**config.mk**
```make
export PLATFORM = asap7
export DESIGN_NAME = elevator_fsm
export DESIGN_NICKNAME = d
export VERILOG_FILES = /design/src/rtl/elevator_fsm.sv
export SDC_FILE = /design/constraint.sdc
export NUM_CORES = 1
export LEC_CHECK = 0
export BUFFER_PORTS_ARGS = -buffer_cell BUFx2_ASAP7_75t_R
export CAP_MARGIN = 20
export CORE_MARGIN = 1.2
export CORE_UTILIZATION = 50
export CORNER = WC
export CTS_CLUSTER_DIAMETER = 15
export DETAILED_ROUTE_END_ITERATION = 6
export GPL_TIMING_DRIVEN = 0
export PLACE_DENSITY_LB_ADDON = 0.1
export SETUP_SLACK_MARGIN = 15.0
export SLEW_MARGIN = 20
export SYNTH_ARGS = -nofsm -noshare
export SYNTH_HDL_FRONTEND = slang
export SYNTH_SLANG_ARGS = --single-unit
```
**constraint.sdc**
```tcl
# times in ps, capacitances in fF
create_clock -name clk -period 549 [get_ports clk]
set_clock_uncertainty 20 [all_clocks]
set_input_delay 54.9 -clock clk [delete_from_list [all_inputs] [get_ports clk]]
set_output_delay 54.9 -clock clk [all_outputs]
set_load 0.5 [all_outputs]
```
**src/rtl/elevator_fsm.sv**
```systemverilog
// Four-floor elevator car controller: steps the car one floor per clock toward
// the requested floor, then holds the doors open for DOOR_CYCLES cycles.
module elevator_fsm #(
   parameter int unsigned DOOR_CYCLES = 2
) (
   input  logic       clk,
   input  logic       rst,
   input  logic [1:0] floor,
   output logic [1:0] cf,
   output logic       door_open,
   output logic       dir_up,
   output logic       dir_down
);

   typedef enum logic [1:0] {
      IDLE = 2'd0,
      UP   = 2'd1,
      DOWN = 2'd2,
      DOOR = 2'd3
   } state_t;

   localparam logic [3:0] DWELL_LOAD = 4'(DOOR_CYCLES - 1);

   state_t     state_q, state_d;
   logic [1:0] cf_q, cf_d;
   logic [3:0] cnt_q, cnt_d;

   always_ff @(posedge clk) begin
      if (rst) begin
         state_q <= IDLE;
         cf_q    <= 2'd0;
         cnt_q   <= 4'd0;
      end else begin
         state_q <= state_d;
         cf_q    <= cf_d;
         cnt_q   <= cnt_d;
      end
   end

   always_comb begin
      state_d = state_q;
      cf_d    = cf_q;
      cnt_d   = cnt_q;
      unique case (state_q)
         IDLE: begin
            if (floor > cf_q)      state_d = UP;
            else if (floor < cf_q) state_d = DOWN;
         end
         UP: begin
            if (floor > cf_q) begin
               cf_d = cf_q + 2'd1;
               if (cf_q + 2'd1 == floor) begin
                  state_d = DOOR;
                  cnt_d   = DWELL_LOAD;
               end
            end else if (floor == cf_q) begin
               state_d = DOOR;
               cnt_d   = DWELL_LOAD;
            end else begin
               state_d = DOWN;
            end
         end
         DOWN: begin
            if (floor < cf_q) begin
               cf_d = cf_q - 2'd1;
               if (cf_q - 2'd1 == floor) begin
                  state_d = DOOR;
                  cnt_d   = DWELL_LOAD;
               end
            end else if (floor == cf_q) begin
               state_d = DOOR;
               cnt_d   = DWELL_LOAD;
            end else begin
               state_d = UP;
            end
         end
         DOOR: begin
            // floor is deliberately ignored here; pending requests resume from IDLE
            if (cnt_q == 4'd0) state_d = IDLE;
            else               cnt_d   = cnt_q - 4'd1;
         end
         default: state_d = IDLE;
      endcase
   end

   assign cf        = cf_q;
   assign dir_up    = (state_q == UP);
   assign dir_down  = (state_q == DOWN);
   assign door_open = (state_q == DOOR);

endmodule

```
==> flow_metrics.tcl, run 1 <==
set metrics [dict create \
    yosysWarningCount 1 \
    grt_max_degree 11 \
    fill_cells 127 \
    ios 9 \
    crit_path_top_delay_cell "DFFHQNx1" \
    synthAdderAreaFrac 0 \
    peakVddDrop_v 0.00154 \
    relSlewSlack 0.659 \
    pwr-share-clk 0.134 \
    worstPathRequired_ps 583 \
    top_layer "M5" \
    hp-class "input pin to flip-flop" \
    root_buffer "BUFx2" \
    wirelength_m2_microns 84 \
    synth_cells 90 \
    clock_sinks 8 \
    setup_ws_ps 148 \
    finalSetupViolCount 0 \
    status "finished clean" \
    grt_first_pass_wirelength_microns 331 \
    synthSimpleGateAreaFrac 0.355 \
    yosysTopAreaCellShare 0.213 \
    diodes 0 \
    wl_per_cell_microns 1.53 \
    area_delta_synth_final_pct 14.5 \
    synth_ff_type "DFFHQNx1" \
    worst_pin_slew_ps 109 \
    vias_per_cell 6.86 \
    critPathMaxFanout 7 \
    cts_tree "done" \
    synthTopCellsByCount "8 x AND2x2, 8 x AND4x1, 8 x DFFHQNx1, 8 x INVx1, 6 x OR4x1" \
    async_flop_share 0 \
    mappedNetlistArea_sq_um 10.9 \
    worstSetupPathType "flip-flop to flip-flop" \
    cap_violations 0 \
    switching_share 0.387 \
    portBuffers 6 \
    htreeDepth 1 \
    power.leakage_nw 146 \
    cts-buffers-inserted 3 \
    synth_comb_area_leader "simple AND/OR/NAND/NOR gates" \
    critical_path_arrival_ps 435 \
    preCtsSetupSlack_ps 154 \
    die_width_microns 7.08 \
    clk_latency_ps 56 \
    die_area_sq_um 50.1 \
    power_density_nw_per_um2 5500 \
    synth_seq_cells 8 \
    ys_types 28 \
    intPower_w 0.0000420 \
    finalSetupTns_ps 0 \
    cts.repair_timing.setup_buffer_count 0 \
    post-route-period-util 0.730 \
    cp-start-kind "flip-flop" \
    max_freq_ghz 2.50 \
    overflow 0 \
    cts.hold.buffers_added 0 \
    yosysTopAreaCell "DFFHQNx1" \
    fin_crit_ps 401 \
    final_net_count 105 \
    syn_nets 94 \
    slowest_delay_ps 112 \
    rsz0062_at_grt "false" \
    synth_area_leaders "DFFHQNx1 21%, AND4x1 7.5%, AND2x2 6.4%" \
    ys_seq_area_frac 0.213 \
    drt-initial-drc-count 28 \
    hold_viol 0 \
    maxSlewViolCount 0 \
    comb_power_share 0.546 \
    fp.dieH_microns 7.08 \
    clk_transition_reported_paths_ps 26 \
    drtPass1Iterations 2 \
    num_rows 16 \
    syn_avg_cell_area_sq_um 0.122 \
    clock_path_buffers 2 \
    grt_pass1_vias 780 \
    worstHoldStart "rst" \
    drc 0 \
    dr_wl_m4_microns 19 \
    drt-total-wl_microns 201 \
    power_switching_w 0.0000267 \
    hpwl_microns 154 \
    cts_resized 0 \
    r2r_start "cf[1]$_SDFFE_PP0P_" \
    wl_m3_microns 90 \
    crit_path_cell_trace "AOI211x1, OR4x1, AO211x2, OA211x2, BUFx6f" \
    critPathLaunch "cf[1]$_SDFFE_PP0P_" \
    vias 899 \
    core_sq_um 19.8 \
    drive_above_1_share 0.394 \
    place_congestion 0.480 \
    critPathBufInv 1 \
    synth_xor_area_frac 0.0147 \
    grt_use_total 0.0523 \
    cpLargestDelayFamily "compound AO/OA/AOI/OAI gates" \
    synth_compound_area_frac 0.331 \
    cp-end-kind "flip-flop" \
    start_util 0.551 \
    ant_nets 0 \
    pwr-share-seq 0.320 \
]
==> metal layers <==
layer / up-vias / track usage
M5: 0 / 0.0188
M6: 0 / 0
M7: - / 0
M4: 10 / 0.0208
M1: 357 / -
M2: 468 / 0.121
M3: 64 / 0.0945
==> cells by family after synthesis <==
family / after synthesis
and+or+nand+nor: 41
AOI/OAI and AO/OA: 26
buffers and inverters: 14
DFF: 8
xor gates and xnor gates: 1
==> cells in the final DEF, fill, tap and decap left out, types with 3 or more instances in the layout <==
| cell | instances |
|---|---|
| AO21x1 | 4 |
| DFFHQNx1 | 8 |
| NOR2x1 | 5 |
| INVx1 | 8 |
| OAI21x1 | 3 |
| AND2x2 | 8 |
| AND4x1 | 8 |
| NAND2x1 | 3 |
| OR3x1 | 5 |
| OR4x1 | 6 |
| BUFx2 | 12 |
| OA211x2 | 5 |
==> flip-flops by register name, indices dropped and copies added (netlist names) <==
signal	count
cnt_q	4
cf	2
state_q	2
==> metrics by stage <==
step | instances | util | hold WS (ps) | total power (W) | cell area, sq um
detailed placement | 128 | 0.621 | 73.9 | 0.0000598 | 12.3
floorplan | 90 | - | 66.3 | 0.0000546 | 10.9
CTS | 131 | 0.632 | 9.80 | 0.0000686 | 12.5
global route | 131 | 0.632 | 10.9 | 0.0000716 | 12.5
finish | 131 | 0.632 | 8.53 | 0.0000688 | 12.5
global placement | 128 | 0.621 | 71.8 | 0.0000595 | 12.3
==> power groups by stage <==
stage,combinational [W],sequential [W],clock [W]
4_1_cts,0.0000374,0.0000220,0.00000924
6_report,0.0000376,0.0000220,0.00000926
3_3_place_gp,0.0000371,0.0000224,0
3_5_place_dp,0.0000374,0.0000224,0
2_1_floorplan,0.0000327,0.0000220,0
5_1_grt,0.0000397,0.0000222,0.00000966
==> final timing paths <==
path              cells after the start               endpoint  slack [ps]
hold / removal                        2     cf[0]$_SDFFE_PP0P_           9
hold reg to reg                       3     cf[0]$_SDFFE_PP0P_          99
setup / recovery                      5  cnt_q[0]$_SDFFE_PP0P_         148
setup reg to reg                      5  cnt_q[0]$_SDFFE_PP0P_         148
==> worst reg2reg max path, stage by stage (launching register included) <==
cell and delay [ps]:
DFFHQNx1 112, AOI211x1 74, OR4x1 73, AO211x2 38, OA211x2 54, BUFx6f 27
==> cell type report <==
class / count / area (sq um) / area share
inverters: 8 / 0.350 / 0.0279
multi-input cells: 68 / 7.65 / 0.611
well taps: 32 / 0.933 / 0.0745
clock buffers: 3 / 0.219 / 0.0175
flip-flops and latches: 8 / 2.33 / 0.186
repair buffers: 6 / 0.437 / 0.0349
plain buffers: 6 / 0.598 / 0.0477
No activity file was read; power rests on OpenSTA's default activity.
==> inputs of run 2 (changes only) <==
--- a/config.mk
+++ b/config.mk
@@ -5,6 +5,7 @@
 export SDC_FILE = /design/constraint.sdc
 export NUM_CORES = 1
 export LEC_CHECK = 0
+export ABC_AREA = 1
 export BUFFER_PORTS_ARGS = -buffer_cell BUFx2_ASAP7_75t_R
 export CAP_MARGIN = 20
 export CORE_MARGIN = 1.2
==> constraint.sdc (replaced) <==
# times in ps, capacitances in fF
create_clock -name clk -period 395 [get_ports clk]
set_clock_uncertainty 20 [all_clocks]
set_input_delay 39.5 -clock clk [delete_from_list [all_inputs] [get_ports clk]]
set_output_delay 39.5 -clock clk [all_outputs]
set_load 0.5 [all_outputs]
==> flow_metrics.tcl, run 2 <==
set metrics [dict create \
    vias_per_cell 5.79 \
    cp-start-kind "flip-flop" \
    portBuffers 8 \
    max_freq_ghz 2.39 \
    regMostFlops "cnt_q" \
    worstPathRequired_ps 412 \
    final_area_sq_um 16.9 \
    synthTopCellsByCount "16 x AOI21x1, 15 x INVx1, 14 x NAND2x1" \
    postPlaceCellArea_sq_um 15.5 \
    switching_share 0.488 \
    whs_path_depth 4 \
    comb_power_share 0.774 \
    final_common_cell "BUFx2" \
    clk_latency_ps 57 \
    relSlewSlack 0.649 \
    mappedNetlistArea_sq_um 13.9 \
    violations "negative setup slack" \
    hold_viol 0 \
    pwr-share-clk 0.048 \
    fp.dieH_microns 7.67 \
    maxSlewViolCount 0 \
    synth_cells 120 \
    grt_max_degree 9 \
    finalSetupViolCount 6 \
    setup_ws_ps -23.2 \
    hold_ws_ps 24.3 \
    largest_register_ffs 4 \
    ys_seq_area_frac 0.168 \
    ant_nets 0 \
    synth.most_common_cell "AOI21x1" \
    cts_tree "done" \
    root_buffer "BUFx2" \
    power_density_nw_per_um2 15500 \
    async_flop_share 0 \
    num_rows 18 \
    drive_above_1_share 0.434 \
    synth_area_leaders "DFFHQNx1 17%, AOI21x1 13%, OAI21x1 10%" \
    wl_per_cell_microns 1.39 \
    worstSetupPathType "flip-flop to flip-flop" \
    drtPass1Iterations 2 \
    post-route-util 0.672 \
    fill_cells 129 \
    start_util 0.551 \
    syn_avg_cell_area_sq_um 0.116 \
    final_net_count 151 \
    r2r_start "cf[1]$_SDFFE_PP0P_" \
    intPower_w 0.000134 \
    area_delta_synth_final_pct 22.1 \
    grt_pass1_vias 990 \
    grt_first_pass_wirelength_microns 433 \
    power_switching_w 0.000128 \
    core_sq_um 25.2 \
    grt_use_total 0.0582 \
    synth_seq_cells 8 \
    peakVddDrop_v 0.00779 \
    clock_path_buffers 2 \
    cts-buffers-inserted 3 \
    status "finished, violations left" \
    critPathMaxFanout 8 \
    clk_transition_reported_paths_ps 24 \
    ys_types 26 \
    drc 0 \
    rsz0062_at_grt "true" \
    yosysWarningCount 1 \
    synth_ff_type "DFFHQNx1" \
    multiInputGateArea_sq_um 10.1 \
    htreeDepth 1 \
    fin_crit_ps 418 \
    die_area_sq_um 58.8 \
    die_width_microns 7.67 \
    place_congestion 0.454 \
    yosysTopAreaCellShare 0.168 \
    vias 1048 \
    post-route-period-util 1.06 \
    worstHoldStart "rst" \
    rrSetupSlack_ps -23 \
    ios 9 \
    pwr-share-seq 0.178 \
    syn_nets 124 \
    cap_violations 0 \
    yosysTopAreaCell "DFFHQNx1" \
    overflow 0 \
    hold_end "state_q[1]$_SDFFE_PP0P_" \
    regArea_sq_um 2.35 \
    r2r_cells 6 \
    clock_sinks 8 \
    rr_endpoint "cnt_q[1]$_SDFFE_PP0P_" \
    power.leakage_nw 195 \
    drt-total-wl_microns 251 \
    hp-class "input pin to flip-flop" \
    drt-initial-drc-count 9 \
    critical_path_arrival_ps 435 \
    cp-end-kind "flip-flop" \
    hpwl_microns 190 \
    worst_pin_slew_ps 112 \
    diodes 0 \
    layout_common_cells "25 x BUFx2, 16 x AOI21x1, 15 x INVx1" \
]
-- run 2: layout make-up --
class / count / area share
buffer: 4 / 0.0275
inverter: 20 / 0.0628
multi-input combinational: 87 / 0.595
tap: 36 / 0.0620
clock buffer: 3 / 0.0129
sequential: 8 / 0.139
timing repair buffer: 23 / 0.102
-- run 2: worst max path at each step --
stage | from | to | depth (start not counted)
2_1_floorplan | cf[1]$_SDFFE_PP0P_ | cnt_q[0]$_SDFFE_PP0P_ | 8
3_3_place_gp | cf[1]$_SDFFE_PP0P_ | cnt_q[0]$_SDFFE_PP0P_ | 8
3_5_place_dp | cf[1]$_SDFFE_PP0P_ | cnt_q[3]$_SDFFE_PP0P_ | 8
4_1_cts | cf[1]$_SDFFE_PP0P_ | cnt_q[1]$_SDFFE_PP0P_ | 6
5_1_grt | cf[1]$_SDFFE_PP0P_ | cnt_q[2]$_SDFFE_PP0P_ | 6
6_report | cf[1]$_SDFFE_PP0P_ | cnt_q[1]$_SDFFE_PP0P_ | 6
-- run 2: worst max-delay path, stage by stage (launching register included) --
cell and delay [ps]:
DFFHQNx1 111, XOR2x2 72, XNOR2x2 60, OAI21x1 35, NAND3x2 38, AND2x2 47, NOR2x2 15
-- run 2: power groups by stage --
| stage | sequential [W] | clock, W | combinational [W] |
|---|---|---|---|
| floorplan | 0.0000465 | 0 | 0.000169 |
| global placement | 0.0000480 | 0 | 0.000186 |
| detailed placement | 0.0000480 | 0 | 0.000188 |
| CTS | 0.0000471 | 0.0000132 | 0.000202 |
| global route | 0.0000474 | 0.0000139 | 0.000213 |
| finish | 0.0000466 | 0.0000127 | 0.000203 |
-- run 2: kinds of logic after synthesis --
kind of cell           count (synthesis)  share of synthesized area
XOR/XNOR                               6                     0.0693
AND/OR/NAND/NOR                       46                      0.346
flip-flops                             8                      0.168
AO/OA/AOI/OAI                         35                      0.294
buffers and inverters                 25                      0.123
-- run 2: per-layer routing --
metal,wire length [microns],up-vias,GRT usage
M1,-,429,-
M2,96,560,0.129
M3,125,49,0.117
M4,22,10,0.0162
M5,7,0,0.0195
M6,0,0,0
M7,0,-,0
-- run 2: timing repair --
| action | 4_1_cts | 5_1_grt |
|---|---|---|
| hold endpoints to repair | 2 | 1 |
| pin swaps | 12 | 5 |
| setup endpoints to repair | 8 | 8 |
| hold buffers | 1 | 1 |
| resized for setup | 7 | 1 |
| setup buffers | 13 | 1 |
-- run 2: through the flow --
| step | std cells | setup slack (ps) | power [W] | TNS (ps) |
|---|---|---|---|---|
| after floorplan | 120 | -12.2 | 0.000216 | -48.1 |
| after global placement | 164 | -43.0 | 0.000234 | -223 |
| after detailed placement | 164 | -48.4 | 0.000236 | -256 |
| after CTS | 180 | -22.6 | 0.000263 | -93.5 |
| after global routing | 181 | -37.5 | 0.000274 | -195 |
| final | 181 | -23.2 | 0.000262 | -94.8 |
==> inputs of run 3 (changes only) <==
--- a/config.mk
+++ b/config.mk
@@ -8,8 +8,10 @@
 export ABC_AREA = 1
 export BUFFER_PORTS_ARGS = -buffer_cell BUFx2_ASAP7_75t_R
 export CAP_MARGIN = 20
+export CELL_PAD_IN_SITES_DETAIL_PLACEMENT = 1
+export CELL_PAD_IN_SITES_GLOBAL_PLACEMENT = 1
 export CORE_MARGIN = 1.2
-export CORE_UTILIZATION = 50
+export CORE_UTILIZATION = 46
 export CORNER = WC
 export CTS_CLUSTER_DIAMETER = 15
 export DETAILED_ROUTE_END_ITERATION = 6
==> flow_metrics.tcl, run 3 (same netlist as run 2, synthesis figures left out) <==
set metrics [dict create \
    power_w 0.000284 \
    grt_use_total 0.0735 \
    cp-end-kind "flip-flop" \
    htreeDepth 1 \
    worstPathRequired_ps 414 \
    r2r_cells 6 \
    final_net_count 159 \
    area_delta_synth_final_pct 28.8 \
    cap_violations 0 \
    multiInputGateArea_sq_um 10.2 \
    rr_endpoint "cnt_q[2]$_SDFFE_PP0P_" \
    rsz0062_at_grt "true" \
    wl_m3_microns 170 \
    ios 9 \
    grt_pass1_vias 1108 \
    fp.dieH_microns 7.89 \
    fill_cells 231 \
    final_common_cell "BUFx2" \
    cp-start-kind "flip-flop" \
    finalSetupTns_ps -153 \
    overflow 0 \
    final_area_sq_um 17.9 \
    violations "negative setup slack" \
    clk_transition_reported_paths_ps 26 \
    ant_nets 0 \
    hold_ws_ps 21.3 \
    regArea_sq_um 2.35 \
    diodes 0 \
    max_freq_ghz 2.38 \
    vias_per_cell 5.66 \
    vias 1082 \
    worst_pin_slew_ps 108 \
    peakVddDrop_v 0.00719 \
    worstHoldStart "rst" \
    drtPass1Iterations 2 \
    grt_first_pass_wirelength_microns 526 \
    die_area_sq_um 62.3 \
    hold_viol 0 \
    drt-initial-drc-count 11 \
    grt_max_degree 9 \
    layout_common_cells "30 x BUFx2, 16 x AOI21x1, 14 x INVx1" \
    hpwl_microns 215 \
    cts_tree "done" \
    setup_ws_ps -24.6 \
    finalSetupViolCount 8 \
    critPathMaxFanout 8 \
    postPlaceCellArea_sq_um 15.6 \
    preCtsSetupSlack_ps -47.8 \
    clock_sinks 8 \
    largest_register_ffs 4 \
    die_width_microns 7.89 \
    regMostFlops "cnt_q" \
    relSlewSlack 0.664 \
    rrSetupSlack_ps -25 \
    hp-class "input pin to flip-flop" \
    post-route-period-util 1.06 \
    maxSlewViolCount 0 \
    cts-buffers-inserted 3 \
    clk_latency_ps 58 \
    root_buffer "BUFx2" \
    num_rows 19 \
    critical_path_arrival_ps 438 \
    power_density_nw_per_um2 15900 \
    place_congestion 0.451 \
    r2r_start "cf[1]$_SDFFE_PP0P_" \
    portBuffers 8 \
    wl_per_cell_microns 1.68 \
    wirelength_m2_microns 121 \
    status "finished, violations left" \
    worstSetupPathType "flip-flop to flip-flop" \
    whs_path_depth 4 \
    drive_above_1_share 0.471 \
    core_sq_um 27.7 \
    fin_crit_ps 420 \
    drt-total-wl_microns 320 \
    drc 0 \
    clock_path_buffers 2 \
    hold_end "state_q[1]$_SDFFE_PP0P_" \
    dr_wl_m4_microns 16 \
    start_util 0.501 \
    power.leakage_nw 215 \
]
run 3: cell types whose count changed in the layout (fill, tap and decap cells not counted), moves of 2 or more:
cell    change
BUFx3       +2
BUFx2       +5
AND2x2      -3
AND2x4      +3
run 3: worst max-delay path, stage by stage, from the launching register on:
cell,delay [ps]
DFFHQNx1,112
XOR2x2,74
XNOR2x2,61
OAI21x1,34
NAND3x2,39
AND2x4,43
NOR2x2,14
run 3: power breakdown:
| part | switching (W) | internal, W |
|---|---|---|
| sequential | 0.0000108 | 0.0000363 |
| clock | 0.00000720 | 0.00000605 |
| combinational | 0.000119 | 0.000104 |
run 3: worst max path at each step:
stage | startpoint | endpoint | cells after the start
after floorplan | cf[1]$_SDFFE_PP0P_ | cnt_q[0]$_SDFFE_PP0P_ | 8
after global placement | cf[1]$_SDFFE_PP0P_ | cnt_q[3]$_SDFFE_PP0P_ | 8
after detailed placement | cf[1]$_SDFFE_PP0P_ | cnt_q[3]$_SDFFE_PP0P_ | 8
after CTS | cf[0]$_SDFFE_PP0P_ | cnt_q[3]$_SDFFE_PP0P_ | 7
after global routing | cf[1]$_SDFFE_PP0P_ | cnt_q[3]$_SDFFE_PP0P_ | 8
final | cf[1]$_SDFFE_PP0P_ | cnt_q[2]$_SDFFE_PP0P_ | 6
run 3: cell type report:
type / count / area share
multi-input combinational: 87 / 0.573
clock buffer: 3 / 0.0122
buffer: 4 / 0.0261
timing repair buffer: 31 / 0.135
tap: 38 / 0.0620
inverter: 20 / 0.0604
sequential: 8 / 0.131
run 3: stage by stage:
step / instances / util
2_1_floorplan: 120 / -
3_3_place_gp: 166 / 0.562
3_5_place_dp: 166 / 0.562
4_1_cts: 187 / 0.634
5_1_grt: 191 / 0.645
6_report: 191 / 0.645
run 3: metal layers:
layer / part of all wire / track usage
M3: 0.53 / 0.158
M6: 0 / 0
M4: 0.050 / 0.0220
M2: 0.38 / 0.139
M7: 0 / 0
M5: 0.038 / 0.0367
run 3: what timing repair did:
action	in CTS	in global routing
resized for setup	11	1
hold endpoints to repair	2	2
setup buffers	18	3
hold buffers	1	1
setup endpoints to repair	8	8
pin swaps	14	11
